## src/rtl/data_stream_arb_pkg.sv

```systemverilog
// data_stream_arb_pkg: shared FSM state type and round-robin pick function for stream arbiters
package data_stream_arb_pkg;
  typedef enum logic {IDLE, LOCKED} arb_state_t;
  localparam int MAX_SRC = 32;
  localparam int SRC_W = $clog2(MAX_SRC);
  function automatic logic [MAX_SRC-1:0] rr_next(input logic [MAX_SRC-1:0] req, input int last, input int n);
    logic [MAX_SRC-1:0] pick;
    int idx;
    pick = '0;
    for (int k = MAX_SRC; k >= 1; k--) begin
      if (k <= n) begin
        idx = last + k;
        if (idx >= n) idx = idx - n;
        if (req[idx[SRC_W-1:0]]) begin
          pick = '0;
          pick[idx[SRC_W-1:0]] = 1'b1;
        end
      end
    end
    return pick;
  endfunction
endpackage

```

## src/rtl/rr_priority_picker.sv

```systemverilog
// rr_priority_picker: picks the first requester cyclically after last_grant
module rr_priority_picker
  import data_stream_arb_pkg::*;
#(
  parameter int NUM_SOURCES = 4,
  localparam int IW = $clog2(NUM_SOURCES)
) (
  input  logic [NUM_SOURCES-1:0] req,
  input  logic [IW-1:0]          last_grant,
  output logic [NUM_SOURCES-1:0] pick_onehot,
  output logic [IW-1:0]          pick_idx,
  output logic                   any_req
);
  logic [MAX_SRC-1:0] pick_w;
  assign pick_w = rr_next(MAX_SRC'(req), int'(last_grant), NUM_SOURCES);
  assign pick_onehot = pick_w[NUM_SOURCES-1:0];
  assign any_req = |pick_w;
  always_comb begin
    pick_idx = '0;
    for (int i = 0; i < NUM_SOURCES; i++) pick_idx = pick_onehot[i] ? IW'(i) : pick_idx;
  end
endmodule

```

## src/rtl/data_stream_rr_arbiter.sv

```systemverilog
// data_stream_rr_arbiter: burst-limited round-robin sharing of one registered ready/valid stream
module data_stream_rr_arbiter
  import data_stream_arb_pkg::*;
#(
  parameter int NUM_SOURCES = 4,
  parameter int DATA_WIDTH = 32,
  parameter int MAX_BURST = 8,
  localparam int STRB_WIDTH = DATA_WIDTH / 8,
  localparam int IW = $clog2(NUM_SOURCES),
  localparam int CW = $clog2(MAX_BURST + 1)
) (
  input  logic                              clk,
  input  logic                              rst,
  input  logic [NUM_SOURCES*DATA_WIDTH-1:0] s_data,
  input  logic [NUM_SOURCES*STRB_WIDTH-1:0] s_strb,
  input  logic [NUM_SOURCES-1:0]            s_valid,
  output logic [NUM_SOURCES-1:0]            s_ready,
  output logic [DATA_WIDTH-1:0]             m_data,
  output logic [STRB_WIDTH-1:0]             m_strb,
  output logic                              m_valid,
  input  logic                              m_ready,
  output logic [IW-1:0]                     m_src_id,
  output logic [NUM_SOURCES-1:0]            grant
);
  arb_state_t state, next_state;
  logic [IW-1:0] last_grant, pick_idx;
  logic [NUM_SOURCES-1:0] pick_onehot;
  logic any_req, out_free, g_valid, accept, rel;
  logic [CW-1:0] beat_cnt;
  rr_priority_picker #(.NUM_SOURCES(NUM_SOURCES)) u_picker (
    .req(s_valid),
    .last_grant(last_grant),
    .pick_onehot(pick_onehot),
    .pick_idx(pick_idx),
    .any_req(any_req)
  );
  always_comb begin
    out_free = !m_valid || m_ready;
    s_ready = (state == LOCKED && out_free) ? grant : '0;
    g_valid = |(s_valid & grant);
    accept = |(s_valid & s_ready);
    rel = state == LOCKED && (!g_valid || (accept && beat_cnt == CW'(MAX_BURST - 1)));
    next_state = state == IDLE ? (any_req ? LOCKED : IDLE) : (rel ? IDLE : LOCKED);
  end
  // last_grant doubles as the granted index while LOCKED
  always_ff @(posedge clk) begin
    if (rst) begin
      state <= IDLE;
      grant <= '0;
      last_grant <= IW'(NUM_SOURCES - 1);
      beat_cnt <= '0;
      m_valid <= 1'b0;
      m_data <= '0;
      m_strb <= '0;
      m_src_id <= '0;
    end else begin
      state <= next_state;
      if (state == IDLE) begin
        grant <= any_req ? pick_onehot : '0;
        if (any_req) last_grant <= pick_idx;
      end else if (rel) grant <= '0;
      beat_cnt <= (state == IDLE || rel) ? '0 : accept ? beat_cnt + 1'b1 : beat_cnt;
      if (accept) begin
        m_data <= s_data[last_grant*DATA_WIDTH +: DATA_WIDTH];
        m_strb <= s_strb[last_grant*STRB_WIDTH +: STRB_WIDTH];
        m_src_id <= last_grant;
        m_valid <= 1'b1;
      end else if (m_ready) m_valid <= 1'b0;
    end
  end
endmodule

```

## config.mk

```make
export PLATFORM = ihp-sg13g2
export DESIGN_NAME = data_stream_rr_arbiter
export DESIGN_NICKNAME = d
export VERILOG_FILES = /design/src/rtl/data_stream_arb_pkg.sv /design/src/rtl/rr_priority_picker.sv /design/src/rtl/data_stream_rr_arbiter.sv
export SDC_FILE = /design/constraint.sdc
export NUM_CORES = 1
export LEC_CHECK = 0
export BUFFER_PORTS_ARGS = -buffer_cell sg13g2_buf_2
export CAP_MARGIN = 20
export CORE_ASPECT_RATIO = 1.75
export CORE_UTILIZATION = 47
export DETAILED_ROUTE_END_ITERATION = 8
export HOLD_SLACK_MARGIN = 0.12
export MAX_ROUTING_LAYER = Metal4
export PLACE_DENSITY = 0.79
export SYNTH_ARGS = -nofsm -noshare
export SYNTH_HDL_FRONTEND = slang
export SYNTH_SLANG_ARGS = --single-unit
```

## constraint.sdc

```tcl
create_clock -name clk -period 1.2 [get_ports clk]
set_input_delay 0.12 -clock clk [delete_from_list [all_inputs] [get_ports clk]]
set_output_delay 0.12 -clock clk [all_outputs]
set_load 0.005 [all_outputs]
```

==> flow_metrics.tcl, run 1 <==
set metrics [dict create \
    die_w_um 119 \
    hold_buffers 0 \
    fmax_ghz 0.877 \
    final_area_um2 8270 \
    grt_antenna_before_repair 0 \
    via_per_inst 5.44 \
    worst_pin_slew_ps 242 \
    wl_mm 16.2 \
    worst-path-max-fanout 8 \
    yosys-top-cells-area "dfrbpq_1 42%, mux4_1 24%, a21oi_1 7.3%" \
    gp_congestion 0.690 \
    syn_inst 301 \
    slew_viol_final 0 \
    maxCapViolCount 0 \
    dp_hpwl_mm 14.0 \
    clock_skew_ps 3.81 \
    synth_commonest_cells "50 x dfrbpq_1, 47 x a21oi_1, 44 x nand2b_1" \
    power_density_nw_per_um2 529 \
    critPathRequiredTime_ps 1250 \
    grt_usage 0.141 \
    grt_pass1_wl_mm 23.8 \
    clkSlewWorstSetupHoldPaths_ps 30 \
    critPathCaptureType "flip-flop" \
    setup_tns_ps 0 \
    die_y_um 182 \
    p_leak_nw 287 \
    final_core_util 0.689 \
    cts_tree "done" \
    yosysTopAreaCell "dfrbpq_1" \
    grt_overflow 0 \
    rsz0062_at_grt "yes" \
    clk_path_buf_depth 2 \
    core_area_um2 12000 \
    clkLatencyLatePin_ps 180 \
    cts_num_sinks 50 \
    synth_comb_area_leader "multiplexers" \
    yosys.area_share.simple 0.161 \
    muxShareOfSynthArea 0.236 \
    synthDistinctLibCells 26 \
    slowest_delay_ps 200 \
    hold_violations 0 \
    worst_setup_path_start_kind "flip-flop" \
    cp.arrival_ps 1190 \
    relSlewSlack 0.903 \
    yosysTopAreaCellShare 0.422 \
    fin_crit_ps 1140 \
    drt_iter0_markers 165 \
    taps 0 \
    firstDrtPassIters 4 \
    yosys_most_used_dff "dfrbpq_1" \
    grt_pass1_vias 3184 \
    drc 0 \
    place_worst_setup_slack_ps 67.1 \
    critPathSlowestCell "dfrbpq_2" \
    syn_area_um2 5810 \
    layout-drive-gt1-share 0.393 \
    vias 3139 \
    nets 724 \
    synth_xor_area_frac 0.00250 \
    cp_num_buf_inv 3 \
    wire_per_inst_um 28.1 \
    power_mw 4.37 \
    fin_crit_sh 0.951 \
    ys_seq_area_frac 0.422 \
    synth-compound-area-share 0.104 \
    syn_to_final_growth_pct 42.4 \
    synth_seq_cells 50 \
    die_area_um2 21700 \
    initial_utilization 0.484 \
    grt_max_degree 9 \
    n_antenna_cell 0 \
    cts_made_buffers 9 \
    route.metal3.wl_mm 5.31 \
    syn_area_per_cell_um2 19.3 \
    critPathTopFamily "buffers and inverters" \
    root_buffer "buf_8" \
    port_buffers 197 \
    outcome "finished clean" \
    crit_type "flip-flop to flip-flop" \
    drv_fanout 0 \
    h-tree-depth 3 \
    wl_metal4_um 574 \
    hold_class "input pin to flip-flop" \
    drt-metal2-wl_mm 10.3 \
    crit_chain "a22oi_1 -> a221oi_1 -> buf_2 -> buf_8 -> buf_1 -> nand2b_1 -> a21oi_1" \
    ant_nets 0 \
    ir_worst_vdd_mv 6.17 \
    finalSetupViolCount 0 \
    worst_slack_ps 59.4 \
    synth_warnings 1 \
    num_rows 38 \
    synth_most_common_cell "dfrbpq_1" \
    dpl_cell_area_um2 7990 \
    io_pins 198 \
]
-- path summary, 6_finish.rpt --
path | slack [ps] | start | depth (start not counted) | to
min reg2reg | 280 | beat_cnt[3] | 1 | beat_cnt[3]
min | 160 | s_valid[0] | 3 | grant[0]
max | 60 | grant[0] | 7 | m_strb[2]
max reg2reg | 60 | grant[0] | 7 | m_strb[2]
-- sequential cells by signal, summed over array words and instances (netlist names) --
| register | count |
|---|---|
| m_data | 32 |
| beat_cnt | 4 |
| grant | 4 |
| m_strb | 4 |
| last_grant | 2 |
| m_src_id | 2 |
| m_valid | 1 |
| state | 1 |
-- cell usage in the layout (no fill, tap or decap), drive strengths merged, types with 3 or more instances in the layout --
cell type and n:
buf 246, and2 6, nand3 4, a21oi 47, mux4 36, o21ai 10, or2 4, dfrbpq 50
a21o 3, nand2 42, nand2b 44, inv 20, tiehi 50
-- tightest hold or removal path: cells and delay by family --
family	cells	cell delay [ps]
AOI/OAI and AO/OA	1	40
buffers and inverters	1	80
and+or+nand+nor	1	50
-- final cells by class --
| type | instances | area (µm²) |
|---|---|---|
| Clock buffer | 9 | 212 |
| Clock inverter | 6 | 32.7 |
| Fill cell | 602 | 3730 |
| Inverter | 14 | 76.2 |
| Multi-Input combinational cell | 211 | 2930 |
| Sequential cell | 50 | 2450 |
| Tie cell | 50 | 363 |
| Timing Repair Buffer | 237 | 2200 |
-- power by group --
part | switching, mW | internal (mW) | total [mW]
clock network | 0.415 | 0.567 | 0.982
registers | 0.0350 | 2.35 | 2.39
logic | 0.378 | 0.622 | 1.00
total | 0.829 | 3.54 | 4.37
-- cell families after synthesis --
logic type | count (synthesis)
and+or+nand+nor | 110
other | 1
muxes | 36
xor gates and xnor gates | 1
buffers and inverters | 39
DFF | 50
AOI/OAI and AO/OA | 64
-- through the flow --
| step | hold WS (ps) | instances |
|---|---|---|
| after floorplan | 221 | 350 |
| after global placement | 286 | 561 |
| after detailed placement | 284 | 561 |
| after CTS | 148 | 576 |
| after global routing | 154 | 577 |
| final | 161 | 577 |
-- routing by layer --
layer / GRT usage / share of wire
Metal4: 0.00256 / 0.035
Metal5: - / 0
Metal3: 0.116 / 0.33
Metal2: 0.312 / 0.64
-- timing repair --
action	CTS	global route
setup endpoints to repair	0	21
setup buffers	0	1
resized for setup	0	8
Note: power is estimated with default switching activity, not from simulation.
==> inputs of run 2 (changes only) <==
==> constraint.sdc (replaced) <==
create_clock -name clk -period 1.2 [get_ports clk]
set_input_delay 0.06 -clock clk [delete_from_list [all_inputs] [get_ports clk]]
set_output_delay 0.06 -clock clk [all_outputs]
set_load 0.005 [all_outputs]
==> run 2 against run 1 <==
  * Non-clock buffer count increased by 5
  * Critical path type unchanged
  * Flip-flop and latch count unchanged
  * Hold slack got worse by 3.4 ps
  * Clock skew decreased by 0.61 ps
  * Register-to-register slack improved by 20 ps
  * Power decreased by 0.17%
  * Global-route usage decreased by 0.10 points
  * First-iteration DRC count increased by 1.8%
  * Clock power increased by 1%
  * Via count increased by 0.99%
  * Setup slack improved by 21 ps
  * Sequential power about the same
==> flow_metrics.tcl, run 2 (same netlist as run 1, synthesis figures left out) <==
set metrics [dict create \
    grt_antenna_before_repair 0 \
    taps 0 \
    ant_nets 0 \
    die_y_um 182 \
    cts_num_sinks 50 \
    critPathCaptureType "flip-flop" \
    min_to "m_valid" \
    firstDrtPassIters 4 \
    ir_worst_vdd_mv 9.35 \
    die_w_um 119 \
    clkLatencyLatePin_ps 170 \
    grt_usage 0.140 \
    root_buffer "buf_8" \
    core_area_um2 12000 \
    register_area_um2 2450 \
    p_leak_nw 284 \
    n_antenna_cell 0 \
    route.metal3.wl_mm 5.28 \
    vias 3170 \
    hold_class "input pin to flip-flop" \
    crit_type "flip-flop to flip-flop" \
    cts_tree "done" \
    slew_viol_final 0 \
    wl_mm 16.0 \
    multi_input_area_um2 2930 \
    outcome "finished clean" \
    fin_crit_ps 1120 \
    via_per_inst 5.45 \
    hp-start "m_ready" \
    grt_max_degree 9 \
    cts_made_buffers 9 \
    drt_iter0_markers 168 \
    layout_commonest_cell "buf_2" \
    die_area_um2 21700 \
    gp_congestion 0.687 \
    io_pins 198 \
    drt-metal2-wl_mm 9.99 \
    r2r_cells 7 \
    h-tree-depth 3 \
    syn_to_final_growth_pct 42.2 \
    setup_tns_ps 0 \
    clkSlewWorstSetupHoldPaths_ps 30 \
    largest-register "m_data" \
    layout_common_cells "211 x buf_2, 50 x tiehi, 48 x dfrbpq_1, 47 x a21oi_1, 44 x nand2b_1" \
    critPathLaunch "grant[0]" \
    initial_utilization 0.484 \
    drc 0 \
    final_core_util 0.689 \
    power_density_nw_per_um2 528 \
    whs_path_depth 3 \
    rsz0062_at_grt "no" \
    clk_path_buf_depth 2 \
    r2r_end "m_data[17]" \
    worst_pin_slew_ps 381 \
    port_buffers 197 \
    fin_crit_sh 0.933 \
    hold_violations 0 \
    fmax_ghz 0.893 \
    critPathRequiredTime_ps 1250 \
    finalSetupViolCount 0 \
    dr.max_layer_used "Metal4" \
    worst_setup_path_start_kind "flip-flop" \
    wl_metal4_um 693 \
    cp.arrival_ps 1170 \
    clock_skew_ps 3.20 \
    wire_per_inst_um 27.4 \
    n_fill_cell 613 \
    grt_pass1_vias 3263 \
    largest_register_ffs 32 \
    relSlewSlack 0.848 \
    reg2reg_setup_slack_ps 80 \
    grt_pass1_wl_mm 23.7 \
    layout-drive-gt1-share 0.387 \
    dp_hpwl_mm 13.9 \
    r2r-start "grant[0]" \
    num_rows 38 \
    grt_overflow 0 \
    drv_fanout 0 \
    nets 729 \
    maxCapViolCount 0 \
    worst-path-max-fanout 8 \
]
[run 2: final cells by class]
cell class,count,share of cell area
multi-input combinational,211,0.354
sequential,50,0.297
timing repair buffer,242,0.266
tie,50,0.0439
clock buffer,9,0.0257
inverter,14,0.00922
clock inverter,6,0.00395
[run 2: power by group]
part           total, mW  switching, mW  internal, mW
sequential          2.38         0.0319          2.35
clock              0.992          0.425         0.567
combinational      0.987          0.377         0.610
total               4.36          0.834          3.53
[run 2: metrics by stage]
step	cell area (µm²)	hold slack [ps]	power, mW	setup WS (ps)	cells
2_1_floorplan	6160	161	3.06	242	350
3_3_place_gp	7960	254	3.36	94.9	563
3_5_place_dp	7960	268	3.39	83.8	563
4_1_cts	8240	152	4.39	58.8	580
5_1_grt	8260	163	4.54	0.0592	582
6_report	8260	157	4.36	80.7	582
[run 2: metal layers]
metal | up-vias | GRT usage
Metal5 | - | -
Metal4 | 0 | 0.00321
Metal3 | 105 | 0.119
Metal2 | 1408 | 0.303
Metal1 | 1657 | -
[run 2: worst max path at each step]
stage	to	slack, ps
4_1_cts	m_data[6]	60
2_1_floorplan	m_data[0]	240
5_1_grt	m_data[17]	0.06
3_3_place_gp	m_data[7]	90
6_report	m_data[17]	80
3_5_place_dp	m_data[6]	80
[run 2: what timing repair did]
action / in CTS / in global routing
gates resized for setup: 0 / 5
setup buffers: 0 / 2
hold buffers: 2 / 0
endpoints found under the setup margin: 0 / 16
endpoints found under the hold margin: 4 / 0
[run 2: critical path, cell delays in order, from the launching register on]
cell	delay (ps)
dfrbpq_2	200
a22oi_1	100
a221oi_1	180
buf_4	160
buf_8	90
buf_2	110
nand2b_1	90
a21oi_1	70
==> inputs of run 3 (changes only) <==
Settings changed: SYNTH_HIERARCHICAL from default to 1.
==> run 3 against run 2 <==
  * Synthesized cell count grew 4.3%
  * Final area grew 3.4%
  * Wire length grew 0.43%
  * Clock skew is essentially flat
  * Register-to-register slack is essentially flat
  * Flip-flop and latch count is the same
==> flow_metrics.tcl, run 3 <==
set metrics [dict create \
    ant_nets 0 \
    p_sw_uw 826 \
    vias 3148 \
    n_antenna_cell 0 \
    port_buffers 197 \
    dp_hpwl_mm 13.8 \
    critPathRequiredTime_ps 1240 \
    relSlewSlack 0.907 \
    ir_worst_vdd_mv 5.28 \
    grt_usage 0.136 \
    crit_chain "a22oi_1 -> a221oi_1 -> buf_4 -> buf_8 -> buf_8 -> nand2_1 -> a21oi_1" \
    share_comb_of_total_power 0.227 \
    switching_share 0.189 \
    syn_area_um2 5950 \
    num_rows 39 \
    wl_mm 16.0 \
    syn_area_per_cell_um2 18.9 \
    outcome "finished clean" \
    synth_seq_cells 50 \
    initial_utilization 0.478 \
    cts_num_sinks 50 \
    slew_viol_final 0 \
    wire_per_inst_um 26.9 \
    cts_tree "done" \
    layout-drive-gt1-share 0.399 \
    syn_inst 314 \
    syn_to_final_growth_pct 43.6 \
    grt_pass1_wl_mm 23.4 \
    fin_crit_sh 0.939 \
    multi_input_area_um2 3030 \
    drt_iter0_markers 150 \
    yosysTopAreaCellShare 0.412 \
    crit_path_frequent_cell "buf_8" \
    drv_fanout 0 \
    grt_pass1_vias 3197 \
    hold_violations 0 \
    internal-power_mw 3.54 \
    nets 743 \
    clock_skew_ps 2.84 \
    n_fill_cell 618 \
    p_leak_nw 304 \
    grt_antenna_before_repair 0 \
    h-tree-depth 3 \
    clk_path_buf_depth 2 \
    largest_register_ffs 32 \
    r2r-start "grant[2]" \
    fin_crit_ps 1130 \
    critPathCaptureType "flip-flop" \
    cp_num_buf_inv 3 \
    root_buffer "buf_8" \
    yosysTopAreaCell "dfrbpq_1" \
    dpl_cell_area_um2 8180 \
    ys_seq_area_frac 0.412 \
    synth_most_common_cell "dfrbpq_1" \
    worst_setup_path_start_kind "flip-flop" \
    hp-start "m_ready" \
    yosys-top-cells-area "dfrbpq_1 41%, mux4_1 23%, a21oi_1 7.0%" \
    fmax_ghz 0.888 \
    die_w_um 120 \
    cp.arrival_ps 1170 \
    final_area_um2 8540 \
    synth_warnings 4 \
    layout_commonest_cell "buf_2" \
    firstDrtPassIters 4 \
    yosys_most_used_dff "dfrbpq_1" \
    die_area_um2 22100 \
    worst_pin_slew_ps 234 \
    critPathSlowestCell "a221oi_1" \
    gp_congestion 0.701 \
    worst-path-max-fanout 8 \
    critPathTopFamily "compound AO/OA/AOI/OAI gates" \
    pwr-share-clk 0.227 \
    io_pins 198 \
    maxCapViolCount 0 \
    final_core_util 0.686 \
    sequentialPowerShare 0.545 \
    via_per_inst 5.28 \
    critPathLaunch "grant[2]" \
    drc 0 \
    hold_class "input pin to flip-flop" \
    power_density_nw_per_um2 511 \
    clkLatencyLatePin_ps 180 \
    grt_overflow 0 \
    taps 0 \
    finalSetupViolCount 0 \
    layout_common_cells "207 x buf_2, 50 x tiehi, 48 x dfrbpq_1, 46 x nand2_1" \
    core_area_um2 12500 \
    die_y_um 184 \
    register_area_um2 2450 \
    clkSlewWorstSetupHoldPaths_ps 30 \
    grt_max_degree 9 \
    synthDistinctLibCells 25 \
    synth_commonest_cells "50 x dfrbpq_1, 47 x nand2_1, 46 x a21oi_1" \
    cts_made_buffers 9 \
    slowest_delay_ps 210 \
    crit_type "flip-flop to flip-flop" \
    largest-register "m_data" \
]
run 3: cell count changes after synthesis, sizes merged, moves of 2 or more:
cell	before	now
or2	4	0
nand2	42	47
and2	6	8
inv	14	16
o21ai	10	12
nor2b	1	3
nor2	2	7
run 3: path summary, 6_finish.rpt:
path	endpoint	cells past startpoint	slack [ps]
min	m_valid	3	150
max reg2reg	m_data[13]	7	70
max	m_data[13]	7	70
min reg2reg	beat_cnt[3]	2	280
run 3: final cells by class:
| cell class | count | share of cell area |
|---|---|---|
| Multi-Input combinational cell | 222 | 0.355 |
| Sequential cell | 50 | 0.287 |
| Timing Repair Buffer | 243 | 0.277 |
| Tie cell | 50 | 0.0425 |
| Clock buffer | 9 | 0.0249 |
| Inverter | 16 | 0.0102 |
| Clock inverter | 6 | 0.00382 |
run 3: cells by family (layout without fill, tap and decap cells):
logic type,Yosys count,count (layout),synth area share
other,1,50,0.00122
buffers and inverters,41,274,0.0802
muxes,37,37,0.234
DFF,50,50,0.412
AOI/OAI and AO/OA,66,66,0.105
and+or+nand+nor,118,118,0.165
xor gates and xnor gates,1,1,0.00244
run 3: stage by stage:
stage	worst slack [ps]	total power, mW	instances	hold slack, ps	TNS [ps]
5_1_grt	-3.56	4.53	596	166	-3.56
3_5_place_dp	43.1	3.37	577	260	0
3_3_place_gp	104	3.35	577	256	0
6_report	73.6	4.36	596	152	0
4_1_cts	25.9	4.37	593	134	0
2_1_floorplan	208	3.04	363	216	0
run 3: worst reg2reg max path, stage delays in order, from the launching register on:
cell and delay, ps:
dfrbpq_2 200, a22oi_1 100, a221oi_1 210, buf_4 180
buf_8 90, buf_8 70, nand2_1 60, a21oi_1 90
run 3: timing repair:
item                                   in CTS  in global routing
setup buffers                               0                  3
hold buffers                                1                  0
resized for setup                           0                 16
endpoints found under the hold margin       2                  0
setup endpoints to repair                   0                 17
run 3: per-layer routing:
layer | routed length, µm | global-route usage | vias to the layer above
Metal1 | - | - | 1698
Metal5 | 0 | - | -
Metal4 | 591 | 0.00442 | 0
Metal2 | 9990 | 0.294 | 1349
Metal3 | 5450 | 0.114 | 101
run 3: power by group through the flow:
| stage | Sequential, mW | Clock (mW) | Combinational (mW) |
|---|---|---|---|
| finish | 2.38 | 0.992 | 0.992 |
| global route | 2.38 | 1.09 | 1.06 |
| CTS | 2.38 | 1.02 | 0.974 |
| detailed placement | 2.40 | 0 | 0.968 |
| global placement | 2.40 | 0 | 0.952 |
| floorplan | 2.39 | 0 | 0.654 |
